File: src/rtl/puf_eval_ctrl.sv
// Per-challenge measurement sequencer for the dual-mode PUF chain: clears the path counters,
// runs a timed oscillation window, then compares the two counts and returns a response.
module puf_eval_ctrl #(
    parameter int N      = 128,
    parameter int CW     = 16,
    parameter int WIN_W  = 16,
    parameter int SETTLE = 4
) (
    input  logic             clk,
    input  logic             reset,
    input  logic             ch_valid,
    output logic             ch_ready,
    input  logic [N-1:0]     challenge,
    input  logic [WIN_W-1:0] window,
    output logic [N-1:0]     sel,
    output logic             puf_en,
    output logic             puf_rst,
    input  logic [CW-1:0]    cnt_a,
    input  logic [CW-1:0]    cnt_b,
    output logic             rsp_valid,
    input  logic             rsp_ready,
    output logic             rsp_bit,
    output logic             rsp_tie,
    output logic [CW-1:0]    rsp_diff,
    output logic [2:0]       dbg_state
);

    // Handshakes: a transfer happens on a rising edge where valid and ready are both high.
    // ch_ready is high only in IDLE; rsp_valid is high only in DONE and its payload is held
    // stable until the transfer, after which the controller returns to IDLE.

    typedef enum logic [2:0] {
        S_IDLE   = 3'd0,
        S_CLEAR  = 3'd1,
        S_SETTLE = 3'd2,
        S_RUN    = 3'd3,
        S_STOP   = 3'd4,
        S_DONE   = 3'd5
    } state_t;

    localparam logic [WIN_W-1:0] ONE         = WIN_W'(1);
    localparam logic [WIN_W-1:0] CLEAR_LAST  = WIN_W'(1);
    localparam logic [WIN_W-1:0] SETTLE_LAST = WIN_W'(SETTLE - 1);
    localparam logic [WIN_W-1:0] STOP_LAST   = WIN_W'(1);

    state_t           state_q, state_d;
    logic [WIN_W-1:0] tmr_q, tmr_d;
    logic [WIN_W-1:0] win_q;
    logic [N-1:0]     sel_q;
    logic             load;
    logic             capture;
    logic             bit_q, tie_q;
    logic [CW-1:0]    diff_q;

    always_ff @(posedge clk or posedge reset) begin
        if (reset) begin
            state_q <= S_IDLE;
            tmr_q   <= '0;
        end else begin
            state_q <= state_d;
            tmr_q   <= tmr_d;
        end
    end

    // tmr_q counts cycles spent in the current state and restarts at 0 on every transition.
    always_comb begin
        state_d = state_q;
        tmr_d   = tmr_q + ONE;
        load    = 1'b0;
        capture = 1'b0;
        case (state_q)
            S_IDLE: begin
                tmr_d = '0;
                if (ch_valid) begin
                    load    = 1'b1;
                    state_d = S_CLEAR;
                end
            end
            S_CLEAR: begin
                if (tmr_q == CLEAR_LAST) begin
                    state_d = S_SETTLE;
                    tmr_d   = '0;
                end
            end
            S_SETTLE: begin
                if (tmr_q == SETTLE_LAST) begin
                    state_d = S_RUN;
                    tmr_d   = '0;
                end
            end
            S_RUN: begin
                if (tmr_q == win_q - ONE) begin
                    state_d = S_STOP;
                    tmr_d   = '0;
                end
            end
            S_STOP: begin
                if (tmr_q == STOP_LAST) begin
                    state_d = S_DONE;
                    capture = 1'b1;
                    tmr_d   = '0;
                end
            end
            S_DONE: begin
                tmr_d = '0;
                if (rsp_ready) begin
                    state_d = S_IDLE;
                end
            end
            default: begin
                state_d = S_IDLE;
                tmr_d   = '0;
            end
        endcase
    end

    // sel only changes on accept, so it is constant throughout the excitation window.
    always_ff @(posedge clk or posedge reset) begin
        if (reset) begin
            sel_q <= '0;
            win_q <= '0;
        end else if (load) begin
            sel_q <= challenge;
            win_q <= (window == '0) ? ONE : window;
        end
    end

    // Counters have been idle for two cycles here, so the asynchronous counts are stable.
    always_ff @(posedge clk or posedge reset) begin
        if (reset) begin
            bit_q  <= 1'b0;
            tie_q  <= 1'b0;
            diff_q <= '0;
        end else if (capture) begin
            bit_q  <= (cnt_a > cnt_b);
            tie_q  <= (cnt_a == cnt_b);
            diff_q <= (cnt_a > cnt_b) ? (cnt_a - cnt_b) : (cnt_b - cnt_a);
        end
    end

    assign ch_ready  = (state_q == S_IDLE);
    assign puf_rst   = (state_q == S_IDLE) || (state_q == S_CLEAR);
    assign puf_en    = (state_q == S_RUN);
    assign rsp_valid = (state_q == S_DONE);
    assign sel       = sel_q;
    assign rsp_bit   = bit_q;
    assign rsp_tie   = tie_q;
    assign rsp_diff  = diff_q;
    assign dbg_state = state_q;

endmodule

File: config.mk
export PLATFORM = asap7
export DESIGN_NAME = puf_eval_ctrl
export DESIGN_NICKNAME = d
export VERILOG_FILES = /design/src/rtl/puf_eval_ctrl.sv
export SDC_FILE = /design/constraint.sdc
export NUM_CORES = 1
export LEC_CHECK = 0
export BUFFER_PORTS_ARGS = -buffer_cell BUFx4_ASAP7_75t_R
export CAP_MARGIN = 20
export CORE_ASPECT_RATIO = 1.2
export CORE_MARGIN = 1
export CORE_UTILIZATION = 29
export CORNER = WC
export CTS_CLUSTER_DIAMETER = 40
export CTS_CLUSTER_SIZE = 28
export DETAILED_ROUTE_END_ITERATION = 10
export PLACE_DENSITY_LB_ADDON = 0.25
export SLEW_MARGIN = 0
export SYNTH_ARGS = -nofsm -noshare
export SYNTH_HDL_FRONTEND = slang
export SYNTH_SLANG_ARGS = --single-unit
File: constraint.sdc
# times in ps, capacitances in fF
create_clock -name clk -period 1416 [get_ports clk]
set_input_delay 212.4 -clock clk [delete_from_list [all_inputs] [get_ports clk]]
set_output_delay 212.4 -clock clk [all_outputs]
set_load 10 [all_outputs]
==> results.json, run 1 <==
{
  "power.static_leakage_nw": 2780,
  "detail_route.vias_per_cell": 6.24,
  "holdWs_ps": 105,
  "peakVddDrop_mv": 0.724,
  "synthesis.instances": 1074,
  "numPlacedInstances": 1722,
  "path_depth_of_the_worst_reg2reg_path": 10,
  "rrSetupSlack_ps": 683,
  "initial_core_util_pct": 29.3,
  "drt-initial-drc-count": 201,
  "cap_viol_max_count": 0,
  "track_usage_pct": 7.64,
  "yosys.area_share.adder_pct": 2.66,
  "finalWorstPathRequiredPeriod_ps": 733,
  "die_area_sq_um": 606,
  "m4WireLength_um": 459,
  "core_util_final_pct": 39.7,
  "seq_power_share_pct": 29.1,
  "routed-wl-m3_um": 1700,
  "core.rowCount": 91,
  "synth.avg_cell_area_sq_um": 0.138,
  "min-delay-path-class": "flip-flop to flip-flop",
  "detailedRoute.firstPassIterationCount": 2,
  "final.setup.tns_ps": 0,
  "die_h_um": 26.8,
  "skew_ps": 8.80,
  "route.detailed.wl_per_inst_um": 2.19,
  "mostFrequentLayoutCells": "332 x BUFx4, 185 x INVx1, 181 x DFFASRHQNx1, 181 x TIEHIx1, 172 x OA21x2",
  "net_count_final": 1739,
  "largest_net_degree_at_the_start_of_global_routing": 109,
  "first_global_vias": 10200,
  "drc": 0,
  "worst_skew_pair_latency_ps": 116,
  "synth_seq_cells": 181,
  "mappedNetlistArea_sq_um": 148,
  "critical_path.startpoint_type": "flip-flop",
  "clock_transition_time_at_the_flip_flop_clock_pins_of_the_worst_setup_and_hold_paths_ps": 22,
  "timing.rr.end": "dbg_state[2]$_DFFE_PP0P_",
  "cpMaxStageDelayCell": "DFFASRHQNx1",
  "drt-m2-wl_um": 1470,
  "cts_max_level": 4,
  "grt_setup_unrepaired": "no",
  "synth_async_sr_flop_share_pct": 100,
  "clock_tree_root": "BUFx8",
  "crit_path_frequent_cell": "AO21x1",
  "cts_max_path_buffers": 2,
  "critical_path.cell_chain": "AND5x1 > AND4x1 > AND3x1 > XNOR2x2 > AO21x1 > OR5x1 > OR2x2 > AO21x1 > INVx1 > AO21x1",
  "whs_path_depth": 2,
  "netlist-cell-type-count": 33,
  "slew_violations": 0,
  "final_antenna_net_count": 0,
  "post_cts_resize_count": 0,
  "slew_headroom_pct": 6.10,
  "p_int_mw": 0.162,
  "synth_simple_gate_area_share_pct": 18.7,
  "result_of_the_run": "completed",
  "insertedDiodeCount": 0,
  "post-cts-setup-buffer-count": 0,
  "ys.warnings.count": 1,
  "hpwl_after_detailed_placement_um": 2980,
  "worst-setup-path-type": "flip-flop to flip-flop",
  "period_share_pct": 51.8,
  "cts_buffers": 17,
  "switching_share_pct": 30.6,
  "area_delta_synth_final_pct": 35.3,
  "timing.final.hold_violations": 0,
  "dominantRegCellSynth": "DFFASRHQNx1",
  "tightest_slew_ps": 300,
  "grt_overflow_total": 0,
  "cts_sinks": 181,
  "placeableCoreArea_sq_um": 506,
  "place.port_buffers": 332,
  "setup_viol": 0,
  "ctsHoldBuffers": 0,
  "io-pin-count": 333,
  "power.combinational.fraction_pct": 16.8,
  "cpLargestDelayFamily": "simple AND/OR/NAND/NOR gates",
  "p_switching_mw": 0.0729,
  "yosysSeqAreaShare_pct": 46.3,
  "required_ps": 1498,
  "via_count": 10900,
  "drive_gt1_share_pct": 51.5,
  "tritoncts": "built",
  "path_buf_inv": 1,
  "startpoint_of_the_lowest_slack_register_to_register_path": "win_q[2]$_DFFE_PP0P_",
  "gp_congestion": 0.546,
  "grt_first_pass_wirelength_um": 5770,
  "critical_path_arrival_ps": 815,
  "min_to": "sel[62]$_DFFE_PP0P_",
  "clock.fmax_ghz": 1.36,
  "synth_comb_area_leader": "simple AND/OR/NAND/NOR gates",
  "hold_start": "sel[62]$_DFFE_PP0P_",
  "synth_compound_gate_area_share_pct": 18.6,
  "power-per-cell-area_mw_per_mm2": 1190,
  "cp_max_fo": 19,
  "power.share.clock_pct": 54.2,
  "post_synth_xor_area_fraction_pct": 5.52,
  "most_common_cell_after_layout_fill_and_taps_aside": "BUFx4",
  "layoutNonFillerInstCount": 1754,
  "drt_wl_total_um": 3850,
  "critPathMaxStageDelay_ps": 120,
  "die-width_um": 22.6,
  "worstSetupEndpointType": "flip-flop"
}
## kinds of logic (layout without fill, tap and decap cells)
logic type / Yosys count / after routing
fa+ha+maj: 30 / 30
flops: 181 / 181
compound gates: 262 / 262
buf+inv: 239 / 557
other cells: 1 / 181
simple gates: 310 / 310
xor+xnor: 51 / 51
## power groups by stage
stage	clock network (mW)	registers, mW	logic (mW)
2_1_floorplan	0	0.0710	0.0250
3_3_place_gp	0	0.0708	0.0400
3_5_place_dp	0	0.0708	0.0401
4_1_cts	0.132	0.0692	0.0401
5_1_grt	0.136	0.0691	0.0420
6_report	0.129	0.0692	0.0400
## layout make-up
cell class                 count  area (sq um)
multi-input combinational    653          67.5
clock inverter                13          2.73
fill                        2485           305
clock buffer                  19          5.72
tap                          182          5.31
tie                          181          7.92
inverter                     186          8.18
sequential                   181          68.6
timing repair buffer         339          34.6
## worst max path at each step
stage | startpoint | end | slack [ps] | depth (start not counted)
after floorplan | reset | dbg_state[0]$_DFFE_PP0P_ | 332 | 1
after global placement | cnt_a[3] | rsp_diff[9]$_DFFE_PP0P_ | 618 | 11
after detailed placement | cnt_a[3] | rsp_diff[9]$_DFFE_PP0P_ | 615 | 11
after CTS | win_q[2]$_DFFE_PP0P_ | dbg_state[2]$_DFFE_PP0P_ | 674 | 10
after global routing | win_q[2]$_DFFE_PP0P_ | dbg_state[2]$_DFFE_PP0P_ | 654 | 10
final | win_q[2]$_DFFE_PP0P_ | dbg_state[2]$_DFFE_PP0P_ | 683 | 10
## per-stage QoR
stage / total power, mW / setup slack, ps / cell area (sq um)
3_3_place_gp: 0.111 / 618 / 192
3_5_place_dp: 0.111 / 615 / 192
4_1_cts: 0.241 / 674 / 201
5_1_grt: 0.247 / 654 / 201
2_1_floorplan: 0.0960 / 332 / 156
6_report: 0.238 / 683 / 201
## cell usage after synthesis, types with 2 or more instances
cell         count  share of area, %
AND5x1           6              0.47
NOR3x1           2              0.22
INVx1          186               5.5
AND2x2          24               1.4
BUFx2           50               2.5
AO32x1           4              0.31
OA31x2           2              0.30
AO221x1          2              0.20
OA211x2         10              0.79
OR2x2          149               8.8
AOI211x1         4              0.47
OR4x1            4              0.28
AOI21x1         10              0.79
AND4x1          13              0.90
AO21x1          41               2.4
AO22x1           3              0.27
OR5x1            3              0.24
XOR2x2          13               1.4
BUFx3            2              0.12
AND3x1          28               1.7
OAI21x1         10              0.79
NAND2x1         54               3.2
OR3x1           15              0.89
OA21x2         172                12
DFFASRHQNx1    181                46
NOR2x1          12              0.71
MAJx2           30               2.7
AOI22x1          2              0.20
XNOR2x2         38               4.1
## worst register-to-register path, stage by stage (launching register included)
cell,delay (ps)
DFFASRHQNx1,120
AND5x1,92
AND4x1,67
AND3x1,44
XNOR2x2,55
AO21x1,33
OR5x1,82
OR2x2,42
AO21x1,96
INVx1,32
AO21x1,34
## routing by layer
layer,vias up,GRT usage (%)
M1,4216,-
M2,5960,17.4
M3,592,14.0
M4,178,3.23
M5,2,3.10
M6,0,0
M7,-,0
## registers in the layout, indices dropped and copies added (netlist names)
| signal | flops |
|---|---|
| rsp_tie | 1 |
| dbg_state | 3 |
| win_q | 16 |
| rsp_bit | 1 |
| rsp_diff | 16 |
| sel | 128 |
| tmr_q | 16 |
Note: power is estimated with default switching activity, not from simulation.
==> run 2: changes to the inputs <==
==> constraint.sdc (replaced) <==
# times in ps, capacitances in fF
create_clock -name clk -period 710 [get_ports clk]
set_input_delay 106.5 -clock clk [delete_from_list [all_inputs] [get_ports clk]]
set_output_delay 106.5 -clock clk [all_outputs]
set_load 10 [all_outputs]
==> run 2 against run 1 <==
Net effect:
- total power is 99% higher
- via count is 2.7% higher
- register-to-register slack worse by 620 ps
- clock skew is 0.27 ps lower
- sequential power is 99% higher
- maximum frequency is 13% higher
- critical endpoint is now tmr_q[1]$_DFF_PP0_
==> results.json, run 2 (same netlist as run 1, synthesis figures left out) <==
{
  "result_of_the_run": "completed",
  "final.setup.tns_ps": 0,
  "path_depth_of_the_worst_reg2reg_path": 10,
  "gp_congestion": 0.555,
  "die_h_um": 26.8,
  "first_global_vias": 10300,
  "seq_power_share_pct": 29.1,
  "cp_max_fo": 16,
  "drt_wl_total_um": 3870,
  "p_int_mw": 0.327,
  "tightest_slew_ps": 262,
  "numPlacedInstances": 1738,
  "max_reg_flops": 128,
  "power.combinational.fraction_pct": 16.7,
  "cts_sinks": 181,
  "worst-setup-path-type": "flip-flop to flip-flop",
  "cts_buffers": 17,
  "clock_transition_time_at_the_flip_flop_clock_pins_of_the_worst_setup_and_hold_paths_ps": 22,
  "worstSetupEndpointType": "flip-flop",
  "grt_first_pass_wirelength_um": 5750,
  "min-delay-path-class": "input pin to flip-flop",
  "switching_share_pct": 30.2,
  "path_buf_inv": 1,
  "whs_path_depth": 2,
  "final_antenna_net_count": 0,
  "place.port_buffers": 332,
  "power-per-cell-area_mw_per_mm2": 2350,
  "mostFrequentLayoutCells": "332 x BUFx4, 185 x INVx1, 181 x DFFASRHQNx1, 181 x TIEHIx1, 172 x OA21x2",
  "net_count_final": 1755,
  "period_share_pct": 91.3,
  "power.share.clock_pct": 54.2,
  "die_area_sq_um": 606,
  "critical_path.startpoint_type": "flip-flop",
  "tritoncts": "built",
  "cp.depth": 10,
  "cts_max_path_buffers": 2,
  "timing.final.hold_violations": 0,
  "critPathMaxStageDelay_ps": 87,
  "fillers": 2476,
  "holdWs_ps": 37.3,
  "post-cts-setup-buffer-count": 0,
  "die-width_um": 22.6,
  "total_power_mw": 0.473,
  "multi_input_comb_area_sq_um": 67.5,
  "slew_headroom_pct": 18.1,
  "placeableCoreArea_sq_um": 506,
  "finalWorstPathRequiredPeriod_ps": 648,
  "area_delta_synth_final_pct": 35.8,
  "route.detailed.wl_per_inst_um": 2.19,
  "detailedRoute.firstPassIterationCount": 4,
  "area.sequential_sq_um": 68.6,
  "worst_skew_pair_latency_ps": 116,
  "p_switching_mw": 0.143,
  "hpwl_after_detailed_placement_um": 3020,
  "most_common_cell_after_layout_fill_and_taps_aside": "BUFx4",
  "layoutNonFillerInstCount": 1770,
  "setup_viol": 0,
  "critical_path_arrival_ps": 752,
  "clock.fmax_ghz": 1.54,
  "crit_path_frequent_cell": "AO21x1",
  "required_ps": 814,
  "critical_path.cell_chain": "AND5x1 > AND4x1 > AND3x1 > XNOR2x2 > AO21x1 > OR5x1 > OR2x2 > AO21x1 > BUFx3 > AND2x2",
  "largest_net_degree_at_the_start_of_global_routing": 92,
  "peakVddDrop_mv": 1.48,
  "track_usage_pct": 7.62,
  "io-pin-count": 333,
  "skew_ps": 8.54,
  "cap_viol_max_count": 0,
  "post_cts_resize_count": 0,
  "grt_overflow_total": 0,
  "cpLargestDelayFamily": "simple AND/OR/NAND/NOR gates",
  "initial_core_util_pct": 29.3,
  "core.rowCount": 91,
  "power.static_leakage_nw": 2810,
  "via_count": 11200,
  "clock_tree_root": "BUFx8",
  "drc": 0,
  "cpMaxStageDelayCell": "DFFASRHQNx1",
  "ctsHoldBuffers": 0,
  "cts_max_level": 4,
  "slew_violations": 0,
  "drt-initial-drc-count": 174,
  "insertedDiodeCount": 0,
  "drive_gt1_share_pct": 52.0,
  "detail_route.vias_per_cell": 6.35,
  "grt_setup_unrepaired": "no"
}
==> run 2: cell count changes in the layout (fill, tap and decap cells not counted), moves of 2 or more <==
cell          change
BUFx2            +15
BUFx6f            +2
INVx6             +2
BUFx5             -2
CKINVDCx5p33      -2
BUFx3             +2
==> run 2: cell type report <==
cell class | count | share of cell area (%)
Clock buffer | 21 | 2.96
Timing Repair Buffer | 355 | 17.8
Tap cell | 182 | 2.64
Clock inverter | 11 | 0.935
Multi-Input combinational cell | 653 | 33.5
Tie cell | 181 | 3.93
Sequential cell | 181 | 34.1
Inverter | 186 | 4.08
==> run 2: metrics by stage <==
stage / worst slack, ps / area [sq um] / utilization [%]
finish: 61.9 / 201 / 39.8
global placement: 42.7 / 193 / 38.3
floorplan: 49.5 / 156 / -
detailed placement: 37.9 / 193 / 38.3
global route: 46.1 / 201 / 39.8
CTS: 60.9 / 201 / 39.8
==> run 2: worst reg2reg max path, delay by kind of cell, from the launching register on <==
kind,cells,stage delay (ps)
buffers and inverters,1,53
flip-flops,1,87
XOR/XNOR,1,55
AND/OR/NAND/NOR,6,365
AO/OA/AOI/OAI,2,75
==> run 2: power groups by stage <==
stage	Clock [mW]	Sequential [mW]	Combinational, mW
after floorplan	0	0.141	0.0485
after global placement	0	0.141	0.0786
after detailed placement	0	0.141	0.0788
after CTS	0.262	0.138	0.0790
after global routing	0.271	0.138	0.0827
final	0.256	0.138	0.0788
==> run 2: path summary, 6_finish.rpt <==
check / from / endpoint / slack (ps)
max: win_q[3]$_DFFE_PP0P_ / tmr_q[1]$_DFF_PP0_ / 62
min: window[7] / win_q[7]$_DFFE_PP0P_ / 37
max reg2reg: win_q[3]$_DFFE_PP0P_ / tmr_q[1]$_DFF_PP0_ / 62
min reg2reg: sel[42]$_DFFE_PP0P_ / sel[42]$_DFFE_PP0P_ / 105
max in group asynchronous: reset / sel[113]$_DFFE_PP0P_ / 451
min in group asynchronous: reset / sel[109]$_DFFE_PP0P_ / 47
==> run 2: per-layer routing <==
metal  global-route usage [%]  vias to the layer above  wire length (um)
M6                          0                        0                 0
M4                       3.28                      176               467
M5                       3.19                        2               229
M7                          0                        -                 0
M3                       13.9                      653              1690
M1                          -                     4248                 -
M2                       17.3                     6167              1490
